**src/rtl/app_reg_bank_if.sv**
```systemverilog
// fx bus bundle between the bus decoder (master) and a register bank slave.
// Byte-wide writes and reads with a registered one-cycle read response.
interface app_reg_bank_if;
    logic        fx_wr;
    logic [21:0] fx_waddr;
    logic [7:0]  fx_data;
    logic        fx_rd;
    logic [21:0] fx_raddr;
    logic [7:0]  fx_q;

    modport master (
        output fx_wr, fx_waddr, fx_data, fx_rd, fx_raddr,
        input  fx_q
    );

    modport slave (
        input  fx_wr, fx_waddr, fx_data, fx_rd, fx_raddr,
        output fx_q
    );
endinterface

```
**src/rtl/app_reg_bank.sv**
```systemverilog
// fx bus register bank: atomic 16-bit config registers, sticky W1C status with
// maskable irq, saturating event counter and tear-free 16-bit snapshot reads.
module app_reg_bank #(
    parameter int                    CFG_NUM  = 4,
    parameter logic [15:0]           CFG_BASE = 16'h0040,
    parameter logic [CFG_NUM*16-1:0] CFG_RST  = {CFG_NUM{16'h0003}},
    parameter int                    STU_W    = 8,
    parameter int                    CNT_W    = 16,
    parameter logic [7:0]            VERSION  = 8'h02
) (
    input  logic                    clk_sys,
    input  logic                    rst,
    input  logic [5:0]              dev_id,
    app_reg_bank_if.slave           fx,
    input  logic [STU_W-1:0]        stu_event,
    output logic [CFG_NUM*16-1:0]   cfg_out,
    output logic [CFG_NUM-1:0]      cfg_upd,
    output logic [STU_W-1:0]        stu_sticky,
    output logic                    irq
);

    localparam int               TAG_W   = $clog2(CFG_NUM + 1);
    localparam logic [TAG_W-1:0] TAG_CNT = TAG_W'(CFG_NUM);
    localparam logic [16:0]      CFG_END = 17'(CFG_BASE) + 17'(2 * CFG_NUM);

    logic [15:0]        cfg_r      [CFG_NUM];
    logic [7:0]         stage_lo_r [CFG_NUM];
    logic [CFG_NUM-1:0] pend_r;
    logic [CFG_NUM-1:0] cfg_upd_r;
    logic [STU_W-1:0]   sticky_r;
    logic [STU_W-1:0]   irq_mask_r;
    logic               irq_r;
    logic [CNT_W-1:0]   cnt_r;
    logic [7:0]         shadow_r;
    logic [TAG_W-1:0]   tag_r;
    logic               tag_vld_r;
    logic [7:0]         fx_q_r;

    logic               wr_acc_s;
    logic               rd_acc_s;
    logic [15:0]        w_off_s;
    logic [15:0]        r_off_s;
    logic [5:0]         w_rel_s;
    logic [5:0]         r_rel_s;
    logic               w_cfg_s;
    logic               r_cfg_s;
    logic [CFG_NUM-1:0] w_sel_s;
    logic [CFG_NUM-1:0] r_sel_s;
    logic [15:0]        r_word_s;
    logic [15:0]        cnt16_s;
    logic [STU_W-1:0]   w1c_s;
    logic               mask_wr_s;
    logic               cnt_clr_s;
    logic               ev_any_s;
    logic               pair_s;
    logic               pair_hi_s;
    logic [15:0]        word_s;
    logic [TAG_W-1:0]   tag_sel_s;
    logic [7:0]         rd_plain_s;
    logic [7:0]         rd_data_s;
    logic               snap_ld_s;
    logic               snap_hit_s;

    // Address select and config-region decode for both bus directions.
    always_comb begin
        wr_acc_s = fx.fx_wr && (fx.fx_waddr[21:16] == dev_id);
        rd_acc_s = fx.fx_rd && (fx.fx_raddr[21:16] == dev_id);
        w_off_s  = fx.fx_waddr[15:0];
        r_off_s  = fx.fx_raddr[15:0];
        w_rel_s  = 6'(w_off_s - CFG_BASE);
        r_rel_s  = 6'(r_off_s - CFG_BASE);
        w_cfg_s  = ({1'b0, w_off_s} >= {1'b0, CFG_BASE}) && ({1'b0, w_off_s} < CFG_END);
        r_cfg_s  = ({1'b0, r_off_s} >= {1'b0, CFG_BASE}) && ({1'b0, r_off_s} < CFG_END);
        w_sel_s  = {CFG_NUM{1'b0}};
        r_sel_s  = {CFG_NUM{1'b0}};
        r_word_s = 16'h0000;
        for (int k = 0; k < CFG_NUM; k++) begin
            w_sel_s[k] = w_cfg_s && (w_rel_s[5:1] == 5'(k));
            r_sel_s[k] = r_cfg_s && (r_rel_s[5:1] == 5'(k));
            r_word_s   = r_word_s | (r_sel_s[k] ? cfg_r[k] : 16'h0000);
        end
    end

    // Control-register write strobes and the combined event flag.
    always_comb begin
        cnt16_s   = 16'(cnt_r);
        ev_any_s  = |stu_event;
        mask_wr_s = wr_acc_s && (w_off_s == 16'h0021);
        cnt_clr_s = wr_acc_s && (w_off_s == 16'h0030);
        if (wr_acc_s && (w_off_s == 16'h0020)) begin
            w1c_s = fx.fx_data[STU_W-1:0];
        end else begin
            w1c_s = {STU_W{1'b0}};
        end
    end

    // Read map; 16-bit pairs (cfg regs and counter) are resolved separately.
    always_comb begin
        pair_s     = 1'b0;
        pair_hi_s  = 1'b0;
        word_s     = 16'h0000;
        tag_sel_s  = {TAG_W{1'b0}};
        rd_plain_s = 8'h00;
        if (r_cfg_s) begin
            pair_s    = 1'b1;
            pair_hi_s = r_rel_s[0];
            word_s    = r_word_s;
            tag_sel_s = TAG_W'(r_rel_s[5:1]);
        end else begin
            case (r_off_s)
                16'h0000: rd_plain_s = {2'b00, dev_id};
                16'h0001: rd_plain_s = VERSION;
                16'h0010: rd_plain_s = 8'(sticky_r);
                16'h0011: rd_plain_s = 8'(stu_event);
                16'h0021: rd_plain_s = 8'(irq_mask_r);
                16'h0030: begin
                    pair_s    = 1'b1;
                    pair_hi_s = 1'b0;
                    word_s    = cnt16_s;
                    tag_sel_s = TAG_CNT;
                end
                16'h0031: begin
                    pair_s    = 1'b1;
                    pair_hi_s = 1'b1;
                    word_s    = cnt16_s;
                    tag_sel_s = TAG_CNT;
                end
                default: rd_plain_s = 8'h00;
            endcase
        end
    end

    // Snapshot: a low-byte read captures the high byte so the pair reads tear-free.
    always_comb begin
        rd_data_s  = rd_plain_s;
        snap_ld_s  = 1'b0;
        snap_hit_s = 1'b0;
        if (pair_s && !pair_hi_s) begin
            rd_data_s = word_s[7:0];
            snap_ld_s = rd_acc_s;
        end else if (pair_s && tag_vld_r && (tag_r == tag_sel_s)) begin
            rd_data_s  = shadow_r;
            snap_hit_s = rd_acc_s;
        end else if (pair_s) begin
            rd_data_s = word_s[15:8];
        end else begin
            rd_data_s = rd_plain_s;
        end
    end

    // Config registers: low byte is staged, high byte commits the pair atomically.
    always_ff @(posedge clk_sys) begin
        if (rst) begin
            for (int k = 0; k < CFG_NUM; k++) begin
                cfg_r[k]      <= CFG_RST[16*k +: 16];
                stage_lo_r[k] <= 8'h00;
            end
            pend_r    <= {CFG_NUM{1'b0}};
            cfg_upd_r <= {CFG_NUM{1'b0}};
        end else begin
            cfg_upd_r <= {CFG_NUM{1'b0}};
            for (int k = 0; k < CFG_NUM; k++) begin
                if (wr_acc_s && w_sel_s[k]) begin
                    if (!w_rel_s[0]) begin
                        stage_lo_r[k] <= fx.fx_data;
                        pend_r[k]     <= 1'b1;
                    end else begin
                        cfg_r[k]     <= {fx.fx_data, pend_r[k] ? stage_lo_r[k] : cfg_r[k][7:0]};
                        pend_r[k]    <= 1'b0;
                        cfg_upd_r[k] <= 1'b1;
                    end
                end
            end
        end
    end

    // Sticky status, interrupt mask and registered interrupt.
    always_ff @(posedge clk_sys) begin
        if (rst) begin
            sticky_r   <= {STU_W{1'b0}};
            irq_mask_r <= {STU_W{1'b0}};
            irq_r      <= 1'b0;
        end else begin
            sticky_r <= (sticky_r & ~w1c_s) | stu_event;
            irq_r    <= |(sticky_r & irq_mask_r);
            if (mask_wr_s) begin
                irq_mask_r <= fx.fx_data[STU_W-1:0];
            end
        end
    end

    // Saturating event counter; a clear coinciding with an event leaves 1.
    always_ff @(posedge clk_sys) begin
        if (rst) begin
            cnt_r <= {CNT_W{1'b0}};
        end else if (cnt_clr_s) begin
            cnt_r <= ev_any_s ? CNT_W'(1) : {CNT_W{1'b0}};
        end else if (ev_any_s && (cnt_r != {CNT_W{1'b1}})) begin
            cnt_r <= cnt_r + CNT_W'(1);
        end
    end

    // Registered read data plus snapshot shadow/tag state.
    always_ff @(posedge clk_sys) begin
        if (rst) begin
            fx_q_r    <= 8'h00;
            shadow_r  <= 8'h00;
            tag_r     <= {TAG_W{1'b0}};
            tag_vld_r <= 1'b0;
        end else begin
            fx_q_r <= rd_acc_s ? rd_data_s : 8'h00;
            if (snap_ld_s) begin
                shadow_r  <= word_s[15:8];
                tag_r     <= tag_sel_s;
                tag_vld_r <= 1'b1;
            end else if (snap_hit_s) begin
                tag_vld_r <= 1'b0;
            end
        end
    end

    // Flatten committed config values onto the output bus.
    always_comb begin
        cfg_out = {CFG_NUM*16{1'b0}};
        for (int k = 0; k < CFG_NUM; k++) begin
            cfg_out[16*k +: 16] = cfg_r[k];
        end
    end

    assign cfg_upd    = cfg_upd_r;
    assign stu_sticky = sticky_r;
    assign irq        = irq_r;
    assign fx.fx_q    = fx_q_r;

endmodule

```
**src/flat_wrapper.sv**
```systemverilog
// flat-port wrapper written by rule: the top's interface ports become plain ports
module app_reg_bank_flat 
#(
    parameter int                    CFG_NUM  = 4,
    parameter logic [15:0]           CFG_BASE = 16'h0040,
    parameter logic [CFG_NUM*16-1:0] CFG_RST  = {CFG_NUM{16'h0003}},
    parameter int                    STU_W    = 8,
    parameter int                    CNT_W    = 16,
    parameter logic [7:0]            VERSION  = 8'h02
)
  (clk_sys, rst, dev_id, stu_event, cfg_out, cfg_upd, stu_sticky, irq, fx_fx_wr, fx_fx_waddr, fx_fx_data, fx_fx_rd, fx_fx_raddr, fx_fx_q);
  app_reg_bank_if fx_i ();
  input  logic clk_sys;
  input  logic rst;
  input  logic [5:0] dev_id;
  input  logic [STU_W-1:0] stu_event;
  output logic [CFG_NUM*16-1:0] cfg_out;
  output logic [CFG_NUM-1:0] cfg_upd;
  output logic [STU_W-1:0] stu_sticky;
  output logic irq;
  input wire logic [$bits(fx_i.fx_wr)-1:0] fx_fx_wr;
  input wire logic [$bits(fx_i.fx_waddr)-1:0] fx_fx_waddr;
  input wire logic [$bits(fx_i.fx_data)-1:0] fx_fx_data;
  input wire logic [$bits(fx_i.fx_rd)-1:0] fx_fx_rd;
  input wire logic [$bits(fx_i.fx_raddr)-1:0] fx_fx_raddr;
  output wire logic [$bits(fx_i.fx_q)-1:0] fx_fx_q;
  assign fx_i.fx_wr = fx_fx_wr;
  assign fx_i.fx_waddr = fx_fx_waddr;
  assign fx_i.fx_data = fx_fx_data;
  assign fx_i.fx_rd = fx_fx_rd;
  assign fx_i.fx_raddr = fx_fx_raddr;
  assign fx_fx_q = fx_i.fx_q;
  app_reg_bank #(.CFG_NUM(CFG_NUM), .CFG_BASE(CFG_BASE), .CFG_RST(CFG_RST), .STU_W(STU_W), .CNT_W(CNT_W), .VERSION(VERSION)) u_core (.clk_sys(clk_sys), .rst(rst), .dev_id(dev_id), .fx(fx_i), .stu_event(stu_event), .cfg_out(cfg_out), .cfg_upd(cfg_upd), .stu_sticky(stu_sticky), .irq(irq));
endmodule
```
**config.mk**
```make
export PLATFORM = asap7
export DESIGN_NAME = app_reg_bank_flat
export DESIGN_NICKNAME = d
export VERILOG_FILES = /design/src/rtl/app_reg_bank_if.sv /design/src/rtl/app_reg_bank.sv /design/src/flat_wrapper.sv
export SDC_FILE = /design/constraint.sdc
export NUM_CORES = 1
export LEC_CHECK = 0
export ABC_AREA = 1
export BUFFER_PORTS_ARGS = -buffer_cell BUFx2_ASAP7_75t_R
export CAP_MARGIN = 20
export CORE_MARGIN = 2.5
export CORE_UTILIZATION = 58
export CORNER = BC
export DETAILED_ROUTE_END_ITERATION = 10
export PLACE_DENSITY_LB_ADDON = 0.1
export SYNTH_ARGS = -nofsm -noshare
export SYNTH_HDL_FRONTEND = slang
export SYNTH_SLANG_ARGS = --single-unit
```
**constraint.sdc**
```tcl
# times in ps, capacitances in fF
create_clock -name clk_sys -period 340 [get_ports clk_sys]
set_input_delay 34 -clock clk_sys [delete_from_list [all_inputs] [get_ports clk_sys]]
set_output_delay 34 -clock clk_sys [all_outputs]
set_load 2 [all_outputs]
```
## Word-level counts from Yosys, hierarchy flattened

Memories as Yosys holds them, arrays and structs flattened.
Cells that the tools add are included.

- Register bits: 61
- Bits in writable memories: 96
- Input port bits: 70
- Output and inout port bits: 85
- Logic and storage cells: 156
- Memories: 2

Memories:

| memory | depth | width | read ports | clocked after memory_dff | write ports | line | RTL |
|---|---|---|---|---|---|---|---|
| u_core.cfg_r | 4 | 16 | 4 | 0 | 4 | app_reg_bank.sv:26 | `logic [15:0] cfg_r [CFG_NUM];` |
| u_core.stage_lo_r | 4 | 8 | 4 | 0 | 4 | app_reg_bank.sv:27 | `logic [7:0] stage_lo_r [CFG_NUM];` |

- $add $sub $neg: 3
- Order comparisons: 4
- Equal/unequal tests: 19
- Multiplexer cells: 66
- Bitwise logic cells: 16
- Reduce and logical (&&, ||, !) cells: 33

Operator list:

| cell | number |
|---|---|
| 2-to-1 mux 16 bit | 12 |
| 2-to-1 mux 8 bit | 13 |
| == test 16 x 6 -> 1 bit (second input constant) | 6 |
| OR 16 bit | 3 |
| one-hot mux 8 bit (5 select lines) | 1 |
| 2-to-1 mux 1 bit | 38 |
| == test 16 x 5 -> 1 bit (second input constant) | 2 |
| greater-or-equal comparator 16 x 7 -> 1 bit (second input constant) | 2 |
| less-than comparator 16 x 7 -> 1 bit (second input constant) | 2 |
| logical AND 1 bit | 23 |
| == test 5 x 2 -> 1 bit (second input constant) | 4 |
| adder 16 x 1 -> 16 bit (second input constant) | 1 |
| AND 8 bit | 2 |
| == test 16 x 1 -> 1 bit (second input constant) | 1 |
| zero test 16 bit | 1 |
| != test 16 bit (second input constant) | 1 |
| OR reduction 8 bit | 2 |
| == test 6 bit | 2 |
| subtractor 6 x 1 -> 6 bit (second input constant) | 2 |
| == test 5 x 1 -> 1 bit (second input constant) | 2 |
| zero test 5 bit | 2 |
| NOT 8 bit | 1 |
| OR 1 bit | 8 |
| OR 8 bit | 1 |
| other kinds (6) | 9 |

## Logic depth before layout (Yosys ltp)

Gate-level depths: netlist of the first run.

- Depth in word-level cells: 11
- Mapped depth: 12
- Depth with buffers taken out: 11

## Worst setup path before layout of the first run

Ideal clock, no wire load.

- Path type: reg2reg
- Start point: reg u_core.cnt_r[1], in the netlist u_core.cnt16_s[1]
- End point: reg u_core.cnt_r[13], in the netlist u_core.cnt16_s[13]
- Library setup time: 15.0 ps
- Data arrival time: 238.8 ps
- Required time: 325.0 ps
- Path slack: 86.2 ps
- Cell stages (with the launch flop): 12
- Path buffers: 1
- Cell sequence: DFFHQNx1 > NOR2x2 > NAND2x2 > NOR3x2 > NAND3x2 > NOR3x2 > NAND3x2 > NOR3x1 > AOI21x1 > BUFx6f > OAI21x1 > AOI21x1

- Word-level cells in the longest chain between the ends: 3
- Elaborated cells between the ends (all ways): 6
- Those cells by class: add/sub (1); eq/ne (1); mux (2); reduce/logical (2)

RTL lines:

| what | line | RTL |
|---|---|---|
| from (decl) | app_reg_bank.sv:33 | `logic [CNT_W-1:0] cnt_r;` |
| from (signal assigned) | app_reg_bank.sv:195 | `cnt_r <= {CNT_W{1'b0}};` |
| from (signal assigned) | app_reg_bank.sv:197 | `cnt_r <= ev_any_s ? CNT_W'(1) : {CNT_W{1'b0}};` |
| from (signal assigned) | app_reg_bank.sv:199 | `cnt_r <= cnt_r + CNT_W'(1);` |
| adder 16 x 1 -> 16 bit or != test 16 bit (tied branches) | app_reg_bank.sv:199, app_reg_bank.sv:198 |  |
| 2-to-1 mux 16 bit or logical AND 1 bit (tied branches) | app_reg_bank.sv:198 | `end else if (ev_any_s && (cnt_r != {CNT_W{1'b1}})) begin` |
| 2-to-1 mux 16 bit or nonzero test 2 bit (tied branches) | -- |  |

Parallel ways exist; a longest one is shown, timed or not. The select of a mux whose other input is x is not followed.
A chain may end at the register's enable or synchronous reset.

## Worst setup path in the final report of the first run

- Start point: reg u_core.cnt_r[0], in the netlist u_core.cnt16_s[0]
- End point: reg u_core.cnt_r[0], in the netlist u_core.cnt16_s[0]

The elaborated chain is that of the path after synthesis.

==> Flow_metrics.wiki, run 1 <==
{| class="wikitable"
! Metric !! Value
|-
| Footprint of the multi-input gates || 65.3 um2
|-
| Post-synthesis share of cell area spent on xor and xnor gates || under 10%
|-
| Type of element capturing the critical path || flip-flop
|-
| Type of the worst setup path || reg -> reg
|-
| Crit path cell chain || NOR3x1, NAND3x1, NOR3x1, NAND3x1, NOR3x1, NAND3x1, OAI21x1, AO21x1, NOR2x1
|-
| Post-CTS resize count || 0
|-
| Sequential element share of the synthesized area || between 30% and 40%
|-
| Layout overhead on the synthesized area || 18.3%
|-
| Pin count of the biggest net entering global routing || 31
|-
| H-tree levels || 4
|-
| Proportion of synthesized flip-flops having asynchronous set or reset || 0%
|-
| Count of pins on the block boundary || 155
|-
| Count of antenna diodes in the layout || 0
|-
| Slew headroom || between 60% and 70%
|-
| Die extent in x || slightly below 20 um
|-
| Post-CTS Setup Inserts || 0
|-
| Overall power of the completed layout || between 0.0015 and 0.002 W
|-
| HPWL after detailed placement || around 2400 um
|-
| Clock Sinks || 157
|-
| Setup repair after global routing missed its margin || no
|-
| Final core utilization || a little under three quarters
|-
| Result of the run || finished clean
|-
| Yosys synthesis warning count || 1
|-
| Clock Latency Late Sink || between 60 and 70 ps
|-
| Fraction of final layout cells with drive strength greater than 1 || about 31%
|-
| Commonest cells after routing, fill and taps aside || 188 x BUFx2_ASAP7_75t_R, 168 x INVx1_ASAP7_75t_R, 157 x DFFHQNx1_ASAP7_75t_R
|-
| Largest family of logic cells by synthesized area || compound AO/OA/AOI/OAI gates
|-
| Number of buffers created by CTS || 17
|-
| Wire length per cell || roughly 2.5 um
|-
| First-pass GRT wire length || 4710 um
|-
| Sequential Area || between 40 and 50 um2
|-
| Total number of vias || 9006
|-
| Wire length the detailed router placed on M2 || approximately 1200 um
|-
| Area of all placed cells without fillers || about 140 um2
|-
| Routed length on M4 || ~380 um
|-
| Tot GR Track Use || 9.78%
|-
| Number of hold-repair buffers added at the cts stage || 33
|-
| Largest voltage drop on the vdd net || 0.00538 V
|-
| Worst Skew || around 4.2 ps
|-
| Final cycle utilization of the critical path || approximately four fifths
|-
| Core box area || about 200 um2
|-
| Vertical die dimension || 19.4 um
|-
| Setup Total Neg Slack || 0 ps
|-
| Die Outline Area || approximately 380 um2
|-
| Via count normalized by instance count || about 7.3
|-
| Leak pwr || a little under 90 nW
|-
| Detailed-route wire length || about 3100 um
|-
| Hold Crit Class || in -> reg
|-
| Worst path arrival time || approximately 320 ps
|-
| Adder-cell share of the synthesized area || 0%
|-
| Yosys cell types || 37
|-
| Core Rows || 52
|-
| Overflow left after global routing || 0
|-
| Crit-path max FO || 12
|-
| Clock period minus final worst setup slack || 269 ps
|-
| Final standard cell count with taps included and fillers excluded || between 1000 and 1500
|-
| Transition time at the pin with the least slew margin || 121 ps
|-
| Total of endpoints with negative setup slack in the final report || 0
|-
| Synth Flop Type || DFFHQNx1_ASAP7_75t_R
|-
| Leading cell type in the layout, fill and taps excluded || BUFx2_ASAP7_75t_R
|-
| TritonCTS clock tree || built
|-
| Post-synthesis instance area || around 120 um2
|-
| Initial Util || between 50 and 60%
|-
| Highest metal layer with signal wires || M5
|-
| Vias in the first global route || a little over 8000
|-
| Total nets after synthesis || 993
|-
| Max Clk Rate || around 3700 MHz
|-
| Max incr delay on CP || 59 ps
|-
| Max Cap Viol || 0
|-
| Final max-slew violation count || 0
|-
| Port buffer count || 154
|-
| Total count of hold-check failures in the final report || 0
|-
| Number of buffers on the longest clock path || 2
|-
| DRC errors left || 0
|-
| Clock transition at the registers of the reported paths || roughly 13 ps
|-
| ANT nets after route || 0
|-
| Endpoint required time on the critical path || roughly 400 ps
|-
| Iteration-0 DRC Markers || ~210
|-
| Number of filler instances in the final layout || around 1100
|-
| Root buffer cell || BUFx4_ASAP7_75t_R
|-
| Synthesized netlist cell count || 923
|-
| Total iterations of the first detailed-routing run || 4
|-
| Complex-gate fraction of the synthesized area || a little under a third
|-
| Average footprint of a synthesized cell || 0.131 um2
|-
| Instance area after placement || roughly 130 um2
|-
| Routed length on M3 || roughly 1400 um
|-
| Fin nets || 1181
|-
| Number of flip-flops and latches in the synthesized netlist || 157
|-
| Startpoint type of the worst setup path || flip-flop
|-
| Pwr per Cell Area || about 11000 nW/um2
|-
| Final weighted congestion in routability-driven placement || a little under 0.6
|-
| CP max stage cell || DFFHQNx1_ASAP7_75t_R
|-
| DP Cell Count || ~1200
|-
| Fraction of the mapped netlist area in simple logic gates || 21.9%
|}
## state kept, by name, summed over array words and instances, names as in the netlist
name and cells:
u_core.irq_mask_r 8, u_core.tag_vld_r 1, u_core.cnt16_s 16, u_core.stage_lo_r 32, u_core.stu_sticky 8, u_core.cfg_r 64, u_core.tag_r 3, u_core.fx.fx_q 8
u_core.pend_r 4, u_core.shadow_r 8, u_core.irq 1, u_core.cfg_upd 4
## routing by layer
| layer | vias up | GRT usage [%] |
|---|---|---|
| M4 | 89 | 3.74 |
| M7 | - | 0 |
| M1 | 3476 | - |
| M3 | 581 | 18.4 |
| M2 | 4860 | 22.6 |
| M6 | 0 | 0 |
| M5 | 0 | 2.93 |
## power by group
part           switching [W]  internal, W  total [W]
sequential        0.00000421     0.000702   0.000706
combinational      0.0000836    0.0000519   0.000136
clock               0.000313     0.000467   0.000780
total               0.000401      0.00122    0.00162
## final cells by class
type                       count  share of cell area, %
tap                          104                   2.12
timing repair buffer         195                   10.1
clock inverter                 9                  0.979
inverter                     174                   5.39
clock buffer                  23                   3.71
multi-input combinational    566                   45.6
sequential                   157                   32.0
## cell families after synthesis
logic type	Yosys count
AOI/OAI and AO/OA	298
and+or+nand+nor	256
buffers and inverters	200
DFF	157
xor gates and xnor gates	12
## synth_stat cells, types with 2 or more instances
master,number,area [um2]
NOR3x2_ASAP7_75t_R,2,0.583
NAND3x1_ASAP7_75t_R,25,4.01
OA21x2_ASAP7_75t_R,20,2.04
AND4x1_ASAP7_75t_R,8,0.816
AO22x1_ASAP7_75t_R,20,2.62
NAND2x1_ASAP7_75t_R,74,6.47
DFFHQNx1_ASAP7_75t_R,157,45.8
OR2x2_ASAP7_75t_R,25,2.19
AND5x1_ASAP7_75t_R,5,0.583
NAND2x2_ASAP7_75t_R,8,1.17
BUFx2_ASAP7_75t_R,19,1.39
XOR2x2_ASAP7_75t_R,9,1.44
NOR2x1_ASAP7_75t_R,51,4.46
AOI22x1_ASAP7_75t_R,7,1.02
AND2x2_ASAP7_75t_R,12,1.05
OAI22x1_ASAP7_75t_R,56,8.16
NOR3x1_ASAP7_75t_R,7,1.12
XNOR2x2_ASAP7_75t_R,3,0.481
AND3x1_ASAP7_75t_R,27,2.36
AOI21x1_ASAP7_75t_R,60,7.00
INVx1_ASAP7_75t_R,168,7.35
OAI21x1_ASAP7_75t_R,84,9.80
AO21x1_ASAP7_75t_R,21,1.84
OA22x2_ASAP7_75t_R,27,3.94
NAND3x2_ASAP7_75t_R,2,0.583
INVx2_ASAP7_75t_R,5,0.292
OR4x1_ASAP7_75t_R,6,0.612
AO221x1_ASAP7_75t_R,2,0.292
BUFx3_ASAP7_75t_R,4,0.350
BUFx6f_ASAP7_75t_R,2,0.292
## stage by stage
| stage | hold WS, ps | setup slack (ps) |
|---|---|---|
| after floorplan | 33.0 | 86.2 |
| after global placement | 33.6 | 53.5 |
| after detailed placement | 34.1 | 48.9 |
| after CTS | 1.00 | 72.6 |
| after global routing | 1.65 | 61.7 |
| final | 2.47 | 71.0 |
## critical path, delay by kind of cell (launching register included)
| kind | cells | cell delay, ps |
|---|---|---|
| AND/OR/NAND/NOR | 7 | 130 |
| AO/OA/AOI/OAI | 2 | 70 |
| flip-flops | 1 | 59 |
## path summary, 6_finish.rpt
check	startpoint	to	cells after the start	slack, ps
hold / removal	fx_fx_waddr[0]	u_core.cfg_upd[3]$_SDFF_PP0_	2	2
setup reg to reg	u_core.cnt16_s[0]$_SDFFE_PP0P_	u_core.cnt16_s[0]$_SDFFE_PP0P_	9	71
setup / recovery	u_core.cnt16_s[0]$_SDFFE_PP0P_	u_core.cnt16_s[0]$_SDFFE_PP0P_	9	71
hold reg to reg	u_core.stage_lo_r[2][4]$_SDFFCE_PN0P_	u_core.cfg_r[0][36]$_SDFFCE_PN0P_	1	33
Power figures use the tool's default switching activity.
==> run 2, diff against run 1 <==
ABC_AREA = 0   (was 1)
CORE_UTILIZATION = 52   (was 58)
clock period = 233 ps   (was 340 ps; I/O delays follow)
==> Flow_metrics.wiki, run 2 <==
{| class="wikitable"
! Metric !! Value
|-
| Result of the run || finished clean
|-
| Cell type with the highest aggregate area in the netlist || DFFHQNx1_ASAP7_75t_R
|-
| Overflow left after global routing || 0 (unchanged)
|-
| Initial Util || 53.7% (-6.3 points)
|-
| Tot GR Track Use || 9.65% (-0.13 points)
|-
| Seq pwr share || 45.9% (+2.3 points)
|-
| Total iterations of the first detailed-routing run || 4 (unchanged)
|-
| HPWL after detailed placement || 2540 um (+4.1%)
|-
| Largest family of logic cells by synthesized area || compound AO/OA/AOI/OAI gates
|-
| DP Cell Count || 1194 (+2.7%)
|-
| Max Cap Viol || 0 (unchanged)
|-
| Type of element capturing the critical path || flip-flop
|-
| Startpoint type of the worst setup path || flip-flop
|-
| Synthesized netlist cell count || 899 (-2.6%)
|-
| Switching power of the nets || 0.000535 W (+33%)
|-
| Hold-critical path depth || 4 (+2)
|-
| Worst path arrival time || 266 ps (-59 ps)
|-
| Final max-slew violation count || 0 (unchanged)
|-
| Largest cells by area after synthesis || DFFHQNx1_ASAP7_75t_R 39%, INVx1_ASAP7_75t_R 5.3%, NAND2x1_ASAP7_75t_R 5.2%, OA211x2_ASAP7_75t_R 4.7%, OAI21x1_ASAP7_75t_R 3.7%
|-
| Worst Skew || 6.39 ps (+2.16 ps)
|-
| Final standard cell count with taps included and fillers excluded || 1277 (+4.0%)
|-
| Count of antenna diodes in the layout || 0 (unchanged)
|-
| Fraction of power consumed by the clock network || 46.0% (-2.1 points)
|-
| Proportion of synthesized flip-flops having asynchronous set or reset || 0% (unchanged)
|-
| Cell-internal power || 0.00170 W (+39%)
|-
| Number of buffers created by CTS || 17 (unchanged)
|-
| R2R depth || 6 (-3)
|-
| Type of the worst setup path || reg -> reg
|-
| Leading cell type in the layout, fill and taps excluded || BUFx2_ASAP7_75t_R
|-
| Leak pwr || 99.8 nW (+13%)
|-
| Number of buffers on the longest clock path || 2 (unchanged)
|-
| Endpoint required time on the critical path || 288 ps (-108 ps)
|-
| TritonCTS clock tree || built
|-
| Vertical die dimension || 20.0 um (+2.9%)
|-
| Total number of vias || 9656 (+7.2%)
|-
| Root buffer cell || BUFx4_ASAP7_75t_R
|-
| Port buffer count || 154 (unchanged)
|-
| Core Rows || 54 (+3.8%)
|-
| Layout overhead on the synthesized area || 24.1%
|-
| Core box area || 218 um2 (+8.1%)
|-
| Final core utilization || 66.7% (-4.3 points)
|-
| Post-Route Hold Slack || 3.61 ps (+1.14 ps)
|-
| Clock Sinks || 157 (unchanged)
|-
| Die extent in x || 20.0 um (+2.9%)
|-
| Number of flip-flops under the largest register name || 64 (unchanged)
|-
| Instance area after placement || 136 um2 (+1.3%)
|-
| Pwr per Cell Area || 15400 nW/um2 (+36%)
|-
| ANT nets after route || 0 (unchanged)
|-
| Synth top area share || 39.1% (+1.2 points)
|-
| Post-CTS Setup Inserts || 0 (unchanged)
|-
| Clock period minus final worst setup slack || 211 ps (-58.1 ps)
|-
| Total nets after synthesis || 969 (-2.4%)
|-
| Most frequently used cell type in the post-synthesis netlist || DFFHQNx1_ASAP7_75t_R
|-
| End point of the most critical hold path || u_core.tag_r[0]$_SDFFE_PP0P_
|-
| Synth Flop Type || DFFHQNx1_ASAP7_75t_R
|-
| First-pass GRT wire length || 4900 um (+3.9%)
|-
| Number of hold-repair buffers added at the cts stage || 45 (+36%)
|-
| Average footprint of a synthesized cell || 0.130 um2 (-0.56%)
|-
| Setup repair after global routing missed its margin || no
|-
| Proportion of power drawn by combinational gates || 8.0% (-0.4 points)
|-
| Via count normalized by instance count || 7.56 (+3.1%)
|-
| Hold Crit Class || in -> reg
|-
| Commonest cells after routing, fill and taps aside || 206 x BUFx2_ASAP7_75t_R, 157 x DFFHQNx1_ASAP7_75t_R, 141 x INVx1_ASAP7_75t_R
|-
| Slew headroom || 74.1% (+12 points)
|-
| Post-synthesis instance area || 117 um2 (-3.1%)
|-
| Total count of hold-check failures in the final report || 0 (unchanged)
|-
| DRC errors left || 0 (unchanged)
|-
| Die Outline Area || 400 um2 (+5.9%)
|-
| Fin nets || 1227 (+3.9%)
|-
| Wire length per cell || 2.59 um (+2.3%)
|-
| Number of flip-flops and latches in the synthesized netlist || 157 (unchanged)
|-
| H-tree levels || 4 (unchanged)
|-
| Largest voltage drop on the vdd net || 0.00895 V (+66%)
|-
| Clock transition at the registers of the reported paths || 13 ps (about the same)
|-
| Transition time at the pin with the least slew margin || 82.9 ps (-38.1 ps)
|-
| Area of all placed cells without fillers || 145 um2 (+1.6%)
|-
| Yosys cell types || 36 (-2.7%)
|-
| Detailed-route wire length || 3310 um (+6.3%)
|-
| Iteration-0 DRC Markers || 265 (+26%)
|-
| Fraction of final layout cells with drive strength greater than 1 || 44.9% (+14 points)
|-
| Yosys synthesis warning count || 1 (unchanged)
|-
| Vias in the first global route || 8748 (+6.0%)
|-
| Max Clk Rate || 4740 MHz (+28%)
|-
| Register with the highest flop count || u_core.cfg_r
|-
| Clock Latency Late Sink || 65 ps (about the same)
|-
| Most instantiated cells after synthesis || 157 x DFFHQNx1_ASAP7_75t_R, 141 x INVx1_ASAP7_75t_R, 69 x NAND2x1_ASAP7_75t_R, 49 x OR3x1_ASAP7_75t_R
|-
| Complex-gate fraction of the synthesized area || 28.8% (-1.7 points)
|-
| Crit-path max FO || 4 (-8)
|-
| Total of endpoints with negative setup slack in the final report || 0 (unchanged)
|-
| Pin count of the biggest net entering global routing || 70 (+130%)
|-
| Net switching share of the total power || 23.9% (-0.79 points)
|-
| Reg-to-reg critical path endpoint || u_core.cnt16_s[11]$_SDFFE_PP0P_
|-
| Final cycle utilization of the critical path || 90.5% (+11 points)
|-
| Post-CTS resize count || 0 (unchanged)
|-
| Adder-cell share of the synthesized area || 0% (unchanged)
|-
| Sequential element share of the synthesized area || 39.1% (+1.2 points)
|-
| Post-synthesis share of cell area spent on xor and xnor gates || 2.60% (+1.0 points)
|-
| R2R Path Start || u_core.cnt16_s[4]$_SDFFE_PP0P_
|-
| Final weighted congestion in routability-driven placement || 0.601 (+2.9%)
|-
| Internal reg-to-reg setup slack || 22 ps (-49 ps)
|-
| Count of pins on the block boundary || 155 (unchanged)
|-
| Fraction of the mapped netlist area in simple logic gates || 20.4% (-1.5 points)
|-
| HP Start || fx_fx_raddr[1]
|}
[run 2: logic make-up after synthesis]
kind of cell	Yosys count
DFF	157
and+or+nand+nor	256
AOI/OAI and AO/OA	269
xor gates and xnor gates	19
buffers and inverters	198
[run 2: power by group through the flow]
stage	sequential, W	clock (W)	combinational [W]
6_report	0.00103	0.00103	0.000179
5_1_grt	0.00103	0.00106	0.000187
4_1_cts	0.00103	0.00103	0.000176
3_5_place_dp	0.00106	0	0.000159
3_3_place_gp	0.00106	0	0.000158
2_1_floorplan	0.00106	0	0.0000939
[run 2: how the worst max path moves through the flow]
stage | start | to | slack, ps | depth (start not counted)
2_1_floorplan | fx_fx_waddr[9] | u_core.cfg_r[0][22]$_SDFFCE_PN0P_ | -0.7 | 9
3_3_place_gp | fx_fx_waddr[9] | u_core.cfg_r[0][31]$_SDFFCE_PN0P_ | -13 | 8
3_5_place_dp | fx_fx_waddr[9] | u_core.cfg_r[0][25]$_SDFFCE_PN0P_ | -14 | 8
4_1_cts | u_core.cnt16_s[4]$_SDFFE_PP0P_ | u_core.cnt16_s[11]$_SDFFE_PP0P_ | 22 | 6
5_1_grt | u_core.cnt16_s[4]$_SDFFE_PP0P_ | u_core.cnt16_s[11]$_SDFFE_PP0P_ | 18 | 6
6_report | u_core.cnt16_s[4]$_SDFFE_PP0P_ | u_core.cnt16_s[11]$_SDFFE_PP0P_ | 22 | 6
[run 2: worst max-delay path: stages, from the launching register on]
cell and delay (ps):
DFFHQNx1_ASAP7_75t_R 47, OR3x1_ASAP7_75t_R 30, OR4x1_ASAP7_75t_R 30, OR4x1_ASAP7_75t_R 34
OR2x2_ASAP7_75t_R 23, XOR2x2_ASAP7_75t_R 24, AND2x2_ASAP7_75t_R 14
[run 2: cell type report]
| cell class | count | area (um2) |
|---|---|---|
| Fill cell | 1161 | 72.7 |
| Multi-Input combinational cell | 544 | 60.7 |
| Sequential cell | 157 | 45.8 |
| Timing Repair Buffer | 296 | 23.6 |
| Inverter | 141 | 6.17 |
| Clock buffer | 23 | 4.74 |
| Tap cell | 108 | 3.15 |
| Clock inverter | 8 | 1.21 |
[run 2: metrics by stage]
step                setup slack, ps  total power [W]  setup TNS (ps)
finish                         22.1          0.00223               0
global route                   17.6          0.00227               0
CTS                            22.5          0.00223               0
detailed placement            -13.6          0.00122            -532
global placement              -13.4          0.00122            -506
floorplan                    -0.671          0.00115           -1.34
[run 2: layer usage]
metal	global-route usage [%]	vias up	wire [um]	share of wire, %
M6	0	0	5	0.15
M3	19.3	613	1570	48
M7	0	-	0	0
M4	4.81	104	426	13
M1	-	3728	-	-
M2	20.5	5209	1180	36
M5	2.41	2	120	3.6
